File: config.mk
export PLATFORM = asap7
export DESIGN_NAME = pulse_safety_monitor
export DESIGN_NICKNAME = d
export VERILOG_FILES = /design/src/rtl/pulse_safety_monitor.sv
export SDC_FILE = /design/constraint.sdc
export NUM_CORES = 1
export LEC_CHECK = 0
export BUFFER_PORTS_ARGS = -buffer_cell BUFx4_ASAP7_75t_R
export CORE_ASPECT_RATIO = 0.6
export CORE_UTILIZATION = 60
export CORNER = TC
export CTS_CLUSTER_DIAMETER = 20
export DETAILED_ROUTE_END_ITERATION = 8
export PLACE_DENSITY = 0.86
export SLEW_MARGIN = 20
export SYNTH_ARGS = -nofsm -noshare
export SYNTH_HDL_FRONTEND = slang
export SYNTH_SLANG_ARGS = --single-unit
File: constraint.sdc
# times in ps, capacitances in fF
create_clock -name clk -period 800 [get_ports clk]
set_clock_uncertainty 20 [all_clocks]
set_input_delay 40 -clock clk [delete_from_list [all_inputs] [get_ports clk]]
set_output_delay 40 -clock clk [all_outputs]
set_load 2 [all_outputs]
File: src/rtl/pulse_safety_monitor.sv
// Laser trigger gate: enforces pulse-width and repetition-rate limits on trig_in,
// latches fault causes and reports a status byte plus last accepted width/period.
module pulse_safety_monitor #(
    parameter int unsigned TICK_DIV = 16
) (
    input  logic        clk,
    input  logic        rst,
    input  logic        trig_in,
    input  logic [31:0] pulse_width_lower_limit,
    input  logic [31:0] pulse_width_upper_limit,
    input  logic [31:0] rate_lower_limit,
    input  logic        arm,
    input  logic        clear_fault,
    output logic        laser_en,
    output logic        fault,
    output logic [7:0]  monitor_status,
    output logic [31:0] last_width,
    output logic [31:0] last_period,
    output logic [15:0] pulse_count
);

    localparam int unsigned      DIV_W    = (TICK_DIV > 1) ? $clog2(TICK_DIV) : 1;
    localparam logic [DIV_W-1:0] DIV_LAST = DIV_W'(TICK_DIV - 1);

    typedef enum logic [2:0] {
        ST_IDLE     = 3'd0,
        ST_WAIT_LOW = 3'd1,
        ST_READY    = 3'd2,
        ST_PULSE    = 3'd3,
        ST_GAP      = 3'd4,
        ST_FAULT    = 3'd5
    } state_t;

    function automatic logic [31:0] sat_inc(input logic [31:0] v);
        return (v == 32'hFFFF_FFFF) ? v : v + 32'd1;
    endfunction

    state_t            state_q, state_d;
    logic [DIV_W-1:0]  div_q, div_d;
    logic              trig_prev_q;
    logic [31:0]       width_cnt_q, width_cnt_d;
    logic [31:0]       period_cnt_q, period_cnt_d;
    logic [31:0]       last_width_q, last_width_d;
    logic [31:0]       last_period_q, last_period_d;
    logic [15:0]       pulse_count_q, pulse_count_d;
    logic              ovw_q, ovw_d;
    logic              udw_q, udw_d;
    logic              rate_q, rate_d;
    logic              laser_en_q, laser_en_d;
    logic              fault_q, fault_d;
    logic [7:0]        status_q, status_d;
    logic              tick_s;
    logic              rise_s;
    logic              fall_s;

    // Measurement tick divider and trigger edge detection
    always_comb begin
        tick_s = (div_q == DIV_LAST);
        if (tick_s) begin
            div_d = '0;
        end else begin
            div_d = div_q + DIV_W'(1);
        end
        rise_s = trig_in & ~trig_prev_q;
        fall_s = ~trig_in & trig_prev_q;
    end

    // Next-state, counter and latch logic; arm=0 overrides everything except FAULT
    always_comb begin
        state_d       = state_q;
        width_cnt_d   = width_cnt_q;
        period_cnt_d  = period_cnt_q;
        last_width_d  = last_width_q;
        last_period_d = last_period_q;
        pulse_count_d = pulse_count_q;
        ovw_d         = ovw_q;
        udw_d         = udw_q;
        rate_d        = rate_q;

        if (tick_s && (state_q == ST_PULSE)) begin
            width_cnt_d = sat_inc(width_cnt_q);
        end else begin
            width_cnt_d = width_cnt_q;
        end
        if (tick_s && ((state_q == ST_PULSE) || (state_q == ST_GAP))) begin
            period_cnt_d = sat_inc(period_cnt_q);
        end else begin
            period_cnt_d = period_cnt_q;
        end

        case (state_q)
            ST_IDLE: begin
                if (arm) begin
                    state_d = ST_WAIT_LOW;
                end else begin
                    state_d = ST_IDLE;
                end
            end
            ST_WAIT_LOW: begin
                if (!arm) begin
                    state_d = ST_IDLE;
                end else if (!trig_in) begin
                    state_d = ST_READY;
                end else begin
                    state_d = ST_WAIT_LOW;
                end
            end
            ST_READY: begin
                if (!arm) begin
                    state_d = ST_IDLE;
                end else if (rise_s) begin
                    state_d      = ST_PULSE;
                    width_cnt_d  = 32'd0;
                    period_cnt_d = 32'd0;
                end else begin
                    state_d = ST_READY;
                end
            end
            ST_PULSE: begin
                if (!arm) begin
                    state_d = ST_IDLE;
                end else if (width_cnt_q >= pulse_width_upper_limit) begin
                    state_d = ST_FAULT;
                    ovw_d   = 1'b1;
                end else if (fall_s) begin
                    if (width_cnt_q < pulse_width_lower_limit) begin
                        state_d = ST_FAULT;
                        udw_d   = 1'b1;
                    end else begin
                        state_d       = ST_GAP;
                        last_width_d  = width_cnt_q;
                        pulse_count_d = pulse_count_q + 16'd1;
                    end
                end else begin
                    state_d = ST_PULSE;
                end
            end
            ST_GAP: begin
                if (!arm) begin
                    state_d = ST_IDLE;
                end else if (rise_s) begin
                    if ((rate_lower_limit != 32'd0) && (period_cnt_q < rate_lower_limit)) begin
                        state_d = ST_FAULT;
                        rate_d  = 1'b1;
                    end else begin
                        state_d       = ST_PULSE;
                        last_period_d = period_cnt_q;
                        width_cnt_d   = 32'd0;
                        period_cnt_d  = 32'd0;
                    end
                end else begin
                    state_d = ST_GAP;
                end
            end
            ST_FAULT: begin
                // A clear while the trigger is still high would re-enable mid-pulse
                if (clear_fault && !trig_in) begin
                    ovw_d  = 1'b0;
                    udw_d  = 1'b0;
                    rate_d = 1'b0;
                    if (arm) begin
                        state_d = ST_WAIT_LOW;
                    end else begin
                        state_d = ST_IDLE;
                    end
                end else begin
                    state_d = ST_FAULT;
                end
            end
            default: begin
                state_d = ST_IDLE;
            end
        endcase

        laser_en_d = (state_d == ST_PULSE);
        fault_d    = (state_d == ST_FAULT);
        status_d   = {1'b0, trig_in, rate_d, udw_d, ovw_d, fault_d, laser_en_d,
                      (state_d != ST_IDLE) && (state_d != ST_FAULT)};
    end

    // State and output registers
    always_ff @(posedge clk) begin
        if (rst) begin
            state_q       <= ST_IDLE;
            div_q         <= '0;
            trig_prev_q   <= 1'b0;
            width_cnt_q   <= 32'd0;
            period_cnt_q  <= 32'd0;
            last_width_q  <= 32'd0;
            last_period_q <= 32'd0;
            pulse_count_q <= 16'd0;
            ovw_q         <= 1'b0;
            udw_q         <= 1'b0;
            rate_q        <= 1'b0;
            laser_en_q    <= 1'b0;
            fault_q       <= 1'b0;
            status_q      <= 8'd0;
        end else begin
            state_q       <= state_d;
            div_q         <= div_d;
            trig_prev_q   <= trig_in;
            width_cnt_q   <= width_cnt_d;
            period_cnt_q  <= period_cnt_d;
            last_width_q  <= last_width_d;
            last_period_q <= last_period_d;
            pulse_count_q <= pulse_count_d;
            ovw_q         <= ovw_d;
            udw_q         <= udw_d;
            rate_q        <= rate_d;
            laser_en_q    <= laser_en_d;
            fault_q       <= fault_d;
            status_q      <= status_d;
        end
    end

    assign laser_en       = laser_en_q;
    assign fault          = fault_q;
    assign monitor_status = status_q;
    assign last_width     = last_width_q;
    assign last_period    = last_period_q;
    assign pulse_count    = pulse_count_q;

endmodule
==> impl_metrics.env, run 1 <==
export IMPL_cp_slowest_cell="DFFHQNx1"
export IMPL_cts_root_buf="BUFx4"
export IMPL_ff2ff_path_depth=9
export IMPL_synth_top_area_cell="DFFHQNx1"
export IMPL_syn_mean_instance_area_sq_um=0.125
export IMPL_wl_per_cell_um=2.12
export IMPL_yosysMostFrequentCell="DFFHQNx1"
export IMPL_dp_hpwl_mm=2.14
export IMPL_gr_total_overflow=0
export IMPL_finalWorstSetupSlack_ps=263
export IMPL_max_clock_freq_mhz=1860
export IMPL_cp_start_kind="flop"
export IMPL_ys_types=38
export IMPL_yosysWarnings=1
export IMPL_worstReg2RegStart="width_cnt_q[23]"
export IMPL_cts_max_level=4
export IMPL_synthSimpleGateAreaFrac_pct=28.2
export IMPL_holdCritStartpoint="trig_in"
export IMPL_grt_pass1_wl_mm=4.35
export IMPL_synth_fa_ha_area_share_pct=2.33
export IMPL_period_needed_ps=537
export IMPL_synth_ff_type="DFFHQNx1"
export IMPL_static_leakage_power_uw=0.166
export IMPL_rsz0062_at_grt="no"
export IMPL_crit_path_end_kind="flop"
export IMPL_layout_nets=1322
export IMPL_grt_pass1_vias=8993
export IMPL_required_ps=850
export IMPL_dr_wl_m3_mm=1.11
export IMPL_port_buffers=189
export IMPL_grt_max_degree=63
export IMPL_synth_area_leaders="DFFHQNx1 34%, XNOR2x2 8.4%, OA211x2 6.9%, NAND2x1 6.4%, AND2x2 4.8%"
export IMPL_hp_class="input pin to flop"
export IMPL_worst_pin_slew_ps=191
export IMPL_drc=0
export IMPL_first_pass_iters=4
export IMPL_finalWeightedCongestion=0.595
export IMPL_design_die_area_sq_um=291
export IMPL_die_w_um=21.4
export IMPL_ys_ff_latch=158
export IMPL_cp_max_fo=16
export IMPL_fp_row_count=42
export IMPL_ys_top_cells_by_count="158 x DFFHQNx1, 133 x INVx1, 99 x NAND2x1, 80 x OA211x2, 74 x AND2x2"
export IMPL_crit_chain="XNOR2x2, OR5x1, OR4x1, OR4x1, OA22x2, AND4x1, NAND2x1, OR5x1, AND3x1"
export IMPL_syn_instance_count=1077
export IMPL_seq_area_frac_synth_pct=34.1
export IMPL_synth_xor_xnor_area_share_pct=9.98
export IMPL_fillers=1104
export IMPL_ioPinCount=191
export IMPL_synth_area_sq_um=135
export IMPL_final_cell_area_sq_um=158
export IMPL_track_usage_pct=11.6
export IMPL_finalHoldViolations=0
export IMPL_ir_drop_mv=1.67
export IMPL_status="finished clean"
export IMPL_clockBufferDepth=2
export IMPL_holdPathStages=4
export IMPL_vias=9987
export IMPL_ant_nets=0
export IMPL_start_util_pct=61.6
export IMPL_final_util_pct=71.9
export IMPL_synthArstFlopShare_pct=0
export IMPL_drv_slew=0
export IMPL_tns_ps=0
export IMPL_drt_initial_drc_count=273
export IMPL_max_slew_margin_pct=40.3
export IMPL_whs_endpoint="trig_prev_q"
export IMPL_cts_tree="built"
export IMPL_avgViaCountPerCell=7.58
export IMPL_rrSetupSlack_ps=263
export IMPL_synth_comb_area_leader="simple AND/OR/NAND/NOR gates"
export IMPL_dpl_cell_area_sq_um=152
export IMPL_wl_mm=2.79
export IMPL_numCtsBuffers=17
export IMPL_clkTransAtPathRegs_ps=16
export IMPL_synth_compound_gate_area_share_pct=16.9
export IMPL_die_h_um=13.6
export IMPL_finalSetupViolations=0
export IMPL_pre_cts_slack_ps=269
export IMPL_m2_length_mm=1.24
export IMPL_max_cap_viol_count=0
export IMPL_syn2layout_area_growth_pct=16.8
export IMPL_power_uw=504
export IMPL_n_antenna_cell=0
export IMPL_syn_num_nets=1178
export IMPL_synth_top_area_share_pct=34.1
export IMPL_post_route_period_util_pct=67.1
export IMPL_cp_slowest_stage_delay_ps=92
export IMPL_core_area_sq_um=219
export IMPL_arrival_ps=586
export IMPL_clock_sinks=158
export IMPL_powerDensity_mw_per_mm2=3200
export IMPL_wl_m4_um=352
export IMPL_final_layout_size_suffix_gt1_share_pct=47.2
export IMPL_timing_rr_end="pulse_count[8]"
export IMPL_clk_latency_ps=86
export IMPL_crit_type="flop to flop"
## final cells by class
type	count	area, sq um	share of cell area [%]
multi-input cells	710	77.4	49.1
flip-flops and latches	158	46.1	29.2
repair buffers	200	20.2	12.8
inverters	133	5.83	3.70
clock buffers	30	5.57	3.53
well taps	84	2.45	1.55
clock inverters	1	0.0729	0.0462
tie cells	1	0.0437	0.0277
## worst max-delay path by stage
| stage | slack [ps] | to | depth (start not counted) | from |
|---|---|---|---|---|
| after floorplan | 318 | width_cnt_q[30] | 11 | div_q[0] |
| after global placement | 282 | pulse_count[8] | 9 | width_cnt_q[27] |
| after detailed placement | 269 | pulse_count[8] | 9 | width_cnt_q[23] |
| after CTS | 271 | pulse_count[8] | 9 | width_cnt_q[23] |
| after global routing | 251 | pulse_count[15] | 9 | width_cnt_q[23] |
| final | 263 | pulse_count[8] | 9 | width_cnt_q[23] |
## logic make-up (layout without fill, tap and decap cells)
logic type               after synthesis  count (layout)
AO/OA/AOI/OAI                        188             188
XOR/XNOR                              84              84
adder cells (fa/ha/maj)               24              24
buffers and inverters                208             364
flip-flops                           158             158
other                                  1               1
AND/OR/NAND/NOR                      414             414
## metal layers
layer  global-route usage, %  part of all wire, %  up-vias
M7                         0                    0        -
M6                         0                    0        0
M5                      2.96                  3.3        0
M4                      4.36                   13      124
M3                      19.0                   40      671
M2                      30.8                   44     5257
M1                         -                    -     3935
## registers in the layout, summed over array words and instances, names as in the netlist
name            flops
state_q             3
last_width         32
last_period        32
div_q               4
width_cnt_q        32
monitor_status      6
period_cnt_q       32
pulse_count        16
trig_prev_q         1
## report_power, final
part | leakage [uW] | switching [uW] | total, uW | internal (uW)
sequential | 0.0346 | 0.906 | 236 | 235
clock | 0.00821 | 87.6 | 229 | 141
combinational | 0.123 | 16.1 | 38.9 | 22.6
## cell usage in the layout, fill, tap and decap left out, types with 8 or more instances in the layout
cell / netlist / final
AND2x2: 74 / 74
AND3x1: 46 / 46
AND4x1: 8 / 8
AO21x1: 27 / 26
BUFx10: 0 / 19
BUFx2: 63 / 11
BUFx4: 0 / 190
DFFHQNx1: 158 / 158
INVx1: 133 / 132
MAJx2: 24 / 24
NAND2x1: 99 / 99
NOR2x1: 31 / 31
OA211x2: 80 / 80
OA21x2: 13 / 13
OA22x2: 20 / 20
OAI21x1: 21 / 21
OR2x2: 42 / 42
OR3x1: 43 / 43
OR4x1: 41 / 41
OR5x1: 22 / 22
XNOR2x2: 71 / 71
XOR2x2: 13 / 13
## repair_timing
action                                 in CTS  in global routing
gates resized for setup                     0                  0
hold buffers                                6                  0
endpoints found under the hold margin      10                  0
setup buffers                               0                  0
## critical path, delay by kind of cell, from the launching register on
| family | cells | cell delay [ps] |
|---|---|---|
| AOI/OAI and AO/OA | 1 | 31 |
| xor gates and xnor gates | 1 | 50 |
| DFF | 1 | 92 |
| and+or+nand+nor | 7 | 321 |
## metrics by stage
| stage | hold WS (ps) | std cells |
|---|---|---|
| after floorplan | 43.9 | 1077 |
| after detailed placement | 46.3 | 1280 |
| final | 7.54 | 1317 |
| after global placement | 46.2 | 1280 |
| after global routing | 2.19 | 1317 |
| after CTS | 3.38 | 1317 |
No activity file was read; power rests on OpenSTA's default activity.
==> run 2, diff against run 1 <==
--- a/config.mk
+++ b/config.mk
@@ -7,11 +7,11 @@
 export LEC_CHECK = 0
 export BUFFER_PORTS_ARGS = -buffer_cell BUFx4_ASAP7_75t_R
 export CORE_ASPECT_RATIO = 0.6
-export CORE_UTILIZATION = 60
+export CORE_UTILIZATION = 52
 export CORNER = TC
 export CTS_CLUSTER_DIAMETER = 20
 export DETAILED_ROUTE_END_ITERATION = 8
-export PLACE_DENSITY = 0.86
+export PLACE_DENSITY = 0.79
 export SLEW_MARGIN = 20
 export SYNTH_ARGS = -nofsm -noshare
 export SYNTH_HDL_FRONTEND = slang
==> constraint.sdc (replaced) <==
# times in ps, capacitances in fF
create_clock -name clk -period 433 [get_ports clk]
set_clock_uncertainty 20 [all_clocks]
set_input_delay 21.65 -clock clk [delete_from_list [all_inputs] [get_ports clk]]
set_output_delay 21.65 -clock clk [all_outputs]
set_load 2 [all_outputs]
==> run 2 against run 1 <==
Compared with the run above:
- the run now ends with negative setup slack unresolved
- cell area increased by 8.9%
- cell count increased by 9.9%
- register-to-register slack got worse by 270 ps
- critical path depth increased by 3
- global-route usage decreased by 0.26 points
- core utilization decreased by 3.8 points
- fmax increased by 22%
- sequential share of layout area decreased by 2.4 points
- die area increased by 13%
- largest cell class unchanged
- via count increased by 6.9%
- power increased by 80%
- non-clock buffer count increased by 126
==> impl_metrics.env, run 2 (same netlist as run 1, synthesis figures left out) <==
export IMPL_crit_cells=12
export IMPL_intPower_uw=714
export IMPL_vias=10700
export IMPL_ant_nets=0
export IMPL_dpl_cell_area_sq_um=163
export IMPL_hp_class="input pin to flop"
export IMPL_violations="negative setup slack"
export IMPL_syn2layout_area_growth_pct=27.2
export IMPL_arrival_ps=498
export IMPL_whs_endpoint="trig_prev_q"
export IMPL_crit_path_end_kind="flop"
export IMPL_required_ps=492
export IMPL_p_seq_share_pct=48.0
export IMPL_finalHoldViolations=0
export IMPL_final_cell_mix="190 x BUFx4, 156 x DFFHQNx1, 132 x INVx1"
export IMPL_holdCritStartpoint="trig_in"
export IMPL_post_route_period_util_pct=101
export IMPL_crit_chain="BUFx3, NOR2x1, AO21x1, OR5x1, OR5x1, OR4x1, OAI21x1, AND4x2, BUFx6f, BUFx12f, NAND2x2, OA211x2"
export IMPL_start_util_pct=53.6
export IMPL_clockBufferDepth=2
export IMPL_wl_mm=3.09
export IMPL_clk_latency_ps=88
export IMPL_cp_start_kind="flop"
export IMPL_gr_total_overflow=0
export IMPL_max_clock_freq_mhz=2280
export IMPL_final_cell_area_sq_um=172
export IMPL_core_area_sq_um=252
export IMPL_worstReg2RegStart="width_cnt_q[29]"
export IMPL_period_needed_ps=439
export IMPL_ff2ff_path_depth=12
export IMPL_die_w_um=22.8
export IMPL_fp_row_count=45
export IMPL_max_cap_viol_count=0
export IMPL_cp_max_fo=20
export IMPL_cp_num_buf_inv=3
export IMPL_n_antenna_cell=0
export IMPL_grt_pass1_wl_mm=4.81
export IMPL_first_pass_iters=4
export IMPL_wl_per_cell_um=2.13
export IMPL_cts_max_level=4
export IMPL_numCtsBuffers=17
export IMPL_powerDensity_mw_per_mm2=5290
export IMPL_rsz0062_at_grt="yes"
export IMPL_final_cells=1447
export IMPL_grt_max_degree=79
export IMPL_design_die_area_sq_um=330
export IMPL_cp_common_cell="OR5x1"
export IMPL_finalSetupViolations=35
export IMPL_ioPinCount=191
export IMPL_drv_slew=0
export IMPL_cp_slowest_stage_delay_ps=61
export IMPL_timing_rr_end="last_width[26]"
export IMPL_drc=0
export IMPL_max_slew_margin_pct=74.2
export IMPL_cp_slowest_cell="DFFHQNx1"
export IMPL_clock_sinks=158
export IMPL_holdPathStages=5
export IMPL_fillers=1272
export IMPL_finalWorstSetupSlack_ps=-5.82
export IMPL_die_h_um=14.5
export IMPL_clkTransAtPathRegs_ps=16
export IMPL_cts_root_buf="BUFx4"
export IMPL_status="complete, but fails checks"
export IMPL_rrSetupSlack_ps=-6
export IMPL_combinationalPowerShare_pct=8.5
export IMPL_avgViaCountPerCell=7.38
export IMPL_worst_pin_slew_ps=82.7
export IMPL_placed_cells=1387
export IMPL_p_switching_uw=194
export IMPL_mostFrequentLayoutCell="BUFx4"
export IMPL_track_usage_pct=11.3
export IMPL_pre_cts_slack_ps=-21.7
export IMPL_layout_nets=1448
export IMPL_grt_pass1_vias=9802
export IMPL_ir_drop_mv=3.17
export IMPL_crit_type="flop to flop"
export IMPL_port_buffers=189
export IMPL_clock_power_share_pct=43.5
export IMPL_drt_initial_drc_count=250
export IMPL_static_leakage_power_uw=0.198
export IMPL_dp_hpwl_mm=2.39
export IMPL_cts_tree="built"
export IMPL_switching_share_pct=21.4
export IMPL_final_layout_size_suffix_gt1_share_pct=54.2
export IMPL_finalWeightedCongestion=0.586
export IMPL_crit_family="simple AND/OR/NAND/NOR gates"
run 2: cell count changes in the layout (fill, tap and decap cells not counted), sizes merged:
| cell | change |
|---|---|
| INV | +2 |
| BUF | +122 |
run 2: worst min-delay path, stage by stage:
cell and delay (ps):
BUFx2 15, BUFx4 29, BUFx2 21, AND2x2 18, BUFx2 17
run 2: worst max path at each step:
stage | endpoint | slack [ps] | startpoint
finish | last_width[26] | -6 | width_cnt_q[29]
CTS | pulse_count[0] | -5 | width_cnt_q[29]
global placement | pulse_count[12] | -16 | width_cnt_q[29]
floorplan | width_cnt_q[30] | -40 | div_q[0]
global route | last_width[25] | -15 | width_cnt_q[29]
detailed placement | last_width[7] | -22 | width_cnt_q[24]
run 2: power by group through the flow:
stage	clock [uW]	combinational (uW)	sequential (uW)
finish	394	77.4	436
global route	411	80.5	435
CTS	398	75.6	436
detailed placement	0	74.0	450
global placement	0	73.7	450
floorplan	0	35.7	450
run 2: layout make-up:
type                            instances  area [sq um]  area share, %
Tap cell                               90          2.62           1.53
Inverter                              133          5.83           3.40
Timing Repair Buffer                  326          33.0           19.2
Clock buffer                           26          4.91           2.86
Clock inverter                          3         0.219          0.127
Sequential cell                       158          46.1           26.9
Tie cell                                1        0.0437         0.0255
Multi-Input combinational cell        710          78.9           46.0
run 2: routing by layer:
metal | wire (um) | GRT usage [%]
M7 | 0 | 0
M6 | 0 | 0
M5 | 110 | 3.22
M4 | 398 | 4.12
M3 | 1230 | 18.6
M2 | 1350 | 30.1
run 2: metrics by stage:
stage                     utilization (%)  power, uW  setup TNS [ps]  hold WS [ps]
final                                68.1        908            -101          4.92
after global routing                 68.1        926            -468         0.648
after CTS                            67.6        909           -64.8          1.49
after detailed placement             64.5        524            -593          35.3
after global placement               64.5        524            -291          34.7
after floorplan                         -        486            -418          30.2
run 2: repair_timing:
item / 4_1_cts / 5_1_grt
hold buffers: 9 / 0
hold endpoints to repair: 12 / 0
setup buffers: 11 / 7
gates resized for setup: 19 / 4
endpoints found under the setup margin: 41 / 47
gates cloned: 2 / 0
pin swaps: 15 / 24
==> run 3, diff against run 2 <==
==> constraint.sdc (replaced) <==
# times in ps, capacitances in fF
create_clock -name clk -period 433 [get_ports clk]
set_clock_uncertainty 20 [all_clocks]
set_input_delay 43.3 -clock clk [delete_from_list [all_inputs] [get_ports clk]]
set_output_delay 43.3 -clock clk [all_outputs]
set_load 2 [all_outputs]
==> run 3 against run 2 <==
Compared with the run above:
- the run still ends with negative setup slack unresolved
- power rose by 6.3%
- highest routed layer unchanged
- register-to-register slack got worse by 13 ps
- fmax down 2.9%
- clock power grew 14%
==> impl_metrics.env, run 3 (same netlist as run 1, synthesis figures left out) <==
export IMPL_hp_class="input pin to flop"
export IMPL_final_layout_size_suffix_gt1_share_pct=54.8
export IMPL_port_buffers=189
export IMPL_ant_nets=0
export IMPL_cts_tree="built"
export IMPL_clock_power_share_pct=46.7
export IMPL_finalWorstSetupSlack_ps=-18.9
export IMPL_clockBufferDepth=2
export IMPL_final_cell_area_sq_um=175
export IMPL_n_antenna_cell=0
export IMPL_finalSetupViolations=43
export IMPL_design_die_area_sq_um=330
export IMPL_core_area_sq_um=252
export IMPL_final_util_pct=69.3
export IMPL_status="complete, but fails checks"
export IMPL_layout_nets=1467
export IMPL_cp_num_buf_inv=2
export IMPL_fillers=1245
export IMPL_max_slew_margin_pct=44.0
export IMPL_clkTransAtPathRegs_ps=15
export IMPL_holdWs_ps=9.66
export IMPL_switching_share_pct=21.1
export IMPL_cts_max_level=4
export IMPL_crit_path_end_kind="flop"
export IMPL_crit_cells=11
export IMPL_cts_root_buf="BUFx4"
export IMPL_vias=10800
export IMPL_first_pass_iters=4
export IMPL_critPathCapture="last_width[28]"
export IMPL_intPower_uw=762
export IMPL_finalWeightedCongestion=0.595
export IMPL_avgViaCountPerCell=7.35
export IMPL_p_seq_share_pct=45.1
export IMPL_cp_slowest_stage_delay_ps=69
export IMPL_clock_sinks=158
export IMPL_combinationalPowerShare_pct=8.2
export IMPL_powerDensity_mw_per_mm2=5530
export IMPL_crit_chain="AO222x2, OA211x2, OR4x1, AO21x1, OA21x2, OAI21x1, AND4x2, BUFx3, BUFx12f, NAND2x1, OA211x2"
export IMPL_period_needed_ps=452
export IMPL_numCtsBuffers=17
export IMPL_worstReg2RegStart="width_cnt_q[2]"
export IMPL_post_route_period_util_pct=104
export IMPL_track_usage_pct=11.3
export IMPL_drc=0
export IMPL_static_leakage_power_uw=0.205
export IMPL_fp_row_count=45
export IMPL_required_ps=489
export IMPL_cp_max_fo=10
export IMPL_worst_pin_slew_ps=179
export IMPL_finalHoldViolations=0
export IMPL_arrival_ps=508
export IMPL_clk_latency_ps=87
export IMPL_grt_max_degree=51
export IMPL_crit_type="flop to flop"
export IMPL_cp_start_kind="flop"
export IMPL_dp_hpwl_mm=2.40
export IMPL_syn2layout_area_growth_pct=29.4
export IMPL_wl_mm=3.14
export IMPL_ir_drop_mv=2.63
export IMPL_rsz0062_at_grt="yes"
export IMPL_crit_family="compound AO/OA/AOI/OAI gates"
export IMPL_drt_initial_drc_count=271
export IMPL_tns_ps=-406
export IMPL_die_h_um=14.5
export IMPL_ioPinCount=191
export IMPL_timing_rr_end="last_width[28]"
export IMPL_ff2ff_path_depth=11
export IMPL_max_clock_freq_mhz=2210
export IMPL_cp_common_cell="OA211x2"
export IMPL_p_switching_uw=203
export IMPL_drv_slew=0
export IMPL_mostFrequentLayoutCell="BUFx4"
export IMPL_gr_total_overflow=0
export IMPL_rrSetupSlack_ps=-19
export IMPL_dpl_cell_area_sq_um=164
export IMPL_grt_pass1_wl_mm=4.78
export IMPL_max_cap_viol_count=0
export IMPL_grt_pass1_vias=9623
export IMPL_die_w_um=22.8
export IMPL_start_util_pct=53.6
export IMPL_final_cell_mix="194 x BUFx4, 158 x DFFHQNx1, 132 x INVx1"
export IMPL_crit_start="width_cnt_q[2]"
export IMPL_wl_per_cell_um=2.13
export IMPL_cp_slowest_cell="DFFHQNx1"
export IMPL_violations="negative setup slack"
-- run 3: what timing repair did --
| action | CTS | global route |
|---|---|---|
| hold buffers | 5 | 0 |
| pin swaps | 6 | 20 |
| setup buffers | 9 | 14 |
| gates cloned | 1 | 4 |
| gates resized for setup | 6 | 17 |
| endpoints found under the setup margin | 48 | 49 |
| hold endpoints to repair | 10 | 0 |
-- run 3: worst min path at each step --
stage,startpoint,end,slack [ps],cells after the start
floorplan,div_q[3],div_q[3],43,2
global placement,monitor_status[3],monitor_status[3],49,2
detailed placement,monitor_status[3],monitor_status[3],49,2
CTS,trig_in,trig_prev_q,6,4
global route,trig_in,trig_prev_q,4,4
finish,trig_in,trig_prev_q,10,4
-- run 3: layout make-up --
class	instances	area [sq um]	share of cell area, %
clock buffers	28	5.79	3.32
clock inverters	4	0.321	0.184
inverters	133	5.83	3.34
multi-input cells	710	78.9	45.2
flip-flops and latches	158	46.1	26.4
well taps	90	2.62	1.50
tie cells	1	0.0437	0.0251
repair buffers	345	35.0	20.1
-- run 3: worst reg2reg max path, stage delays in order, from the launching register on --
cell	delay, ps
DFFHQNx1	69
AO222x2	52
OA211x2	36
OR4x1	37
AO21x1	27
OA21x2	29
OAI21x1	21
AND4x2	53
BUFx3	28
BUFx12f	22
NAND2x1	15
OA211x2	35
-- run 3: per-layer routing --
layer | vias up | routed length, um | global-route usage, %
M1 | 4226 | - | -
M2 | 5671 | 1320 | 30.2
M3 | 763 | 1260 | 18.5
M4 | 133 | 453 | 4.24
M5 | 0 | 106 | 3.07
M6 | 0 | 0 | 0
M7 | - | 0 | 0
-- run 3: stage by stage --
| step | worst slack, ps | instances | total power (uW) |
|---|---|---|---|
| global route | -26.9 | 1469 | 983 |
| finish | -18.9 | 1469 | 965 |
| CTS | -14.7 | 1452 | 966 |
| detailed placement | -26.4 | 1405 | 525 |
| global placement | -20.4 | 1405 | 525 |
| floorplan | -39.9 | 1077 | 486 |
-- run 3: power groups by stage --
stage | Combinational (uW) | Clock (uW) | Sequential, uW
final | 79.0 | 451 | 435
after global routing | 82.1 | 467 | 434
after CTS | 76.6 | 453 | 436
after detailed placement | 75.6 | 0 | 450
after global placement | 75.1 | 0 | 450
after floorplan | 35.7 | 0 | 450
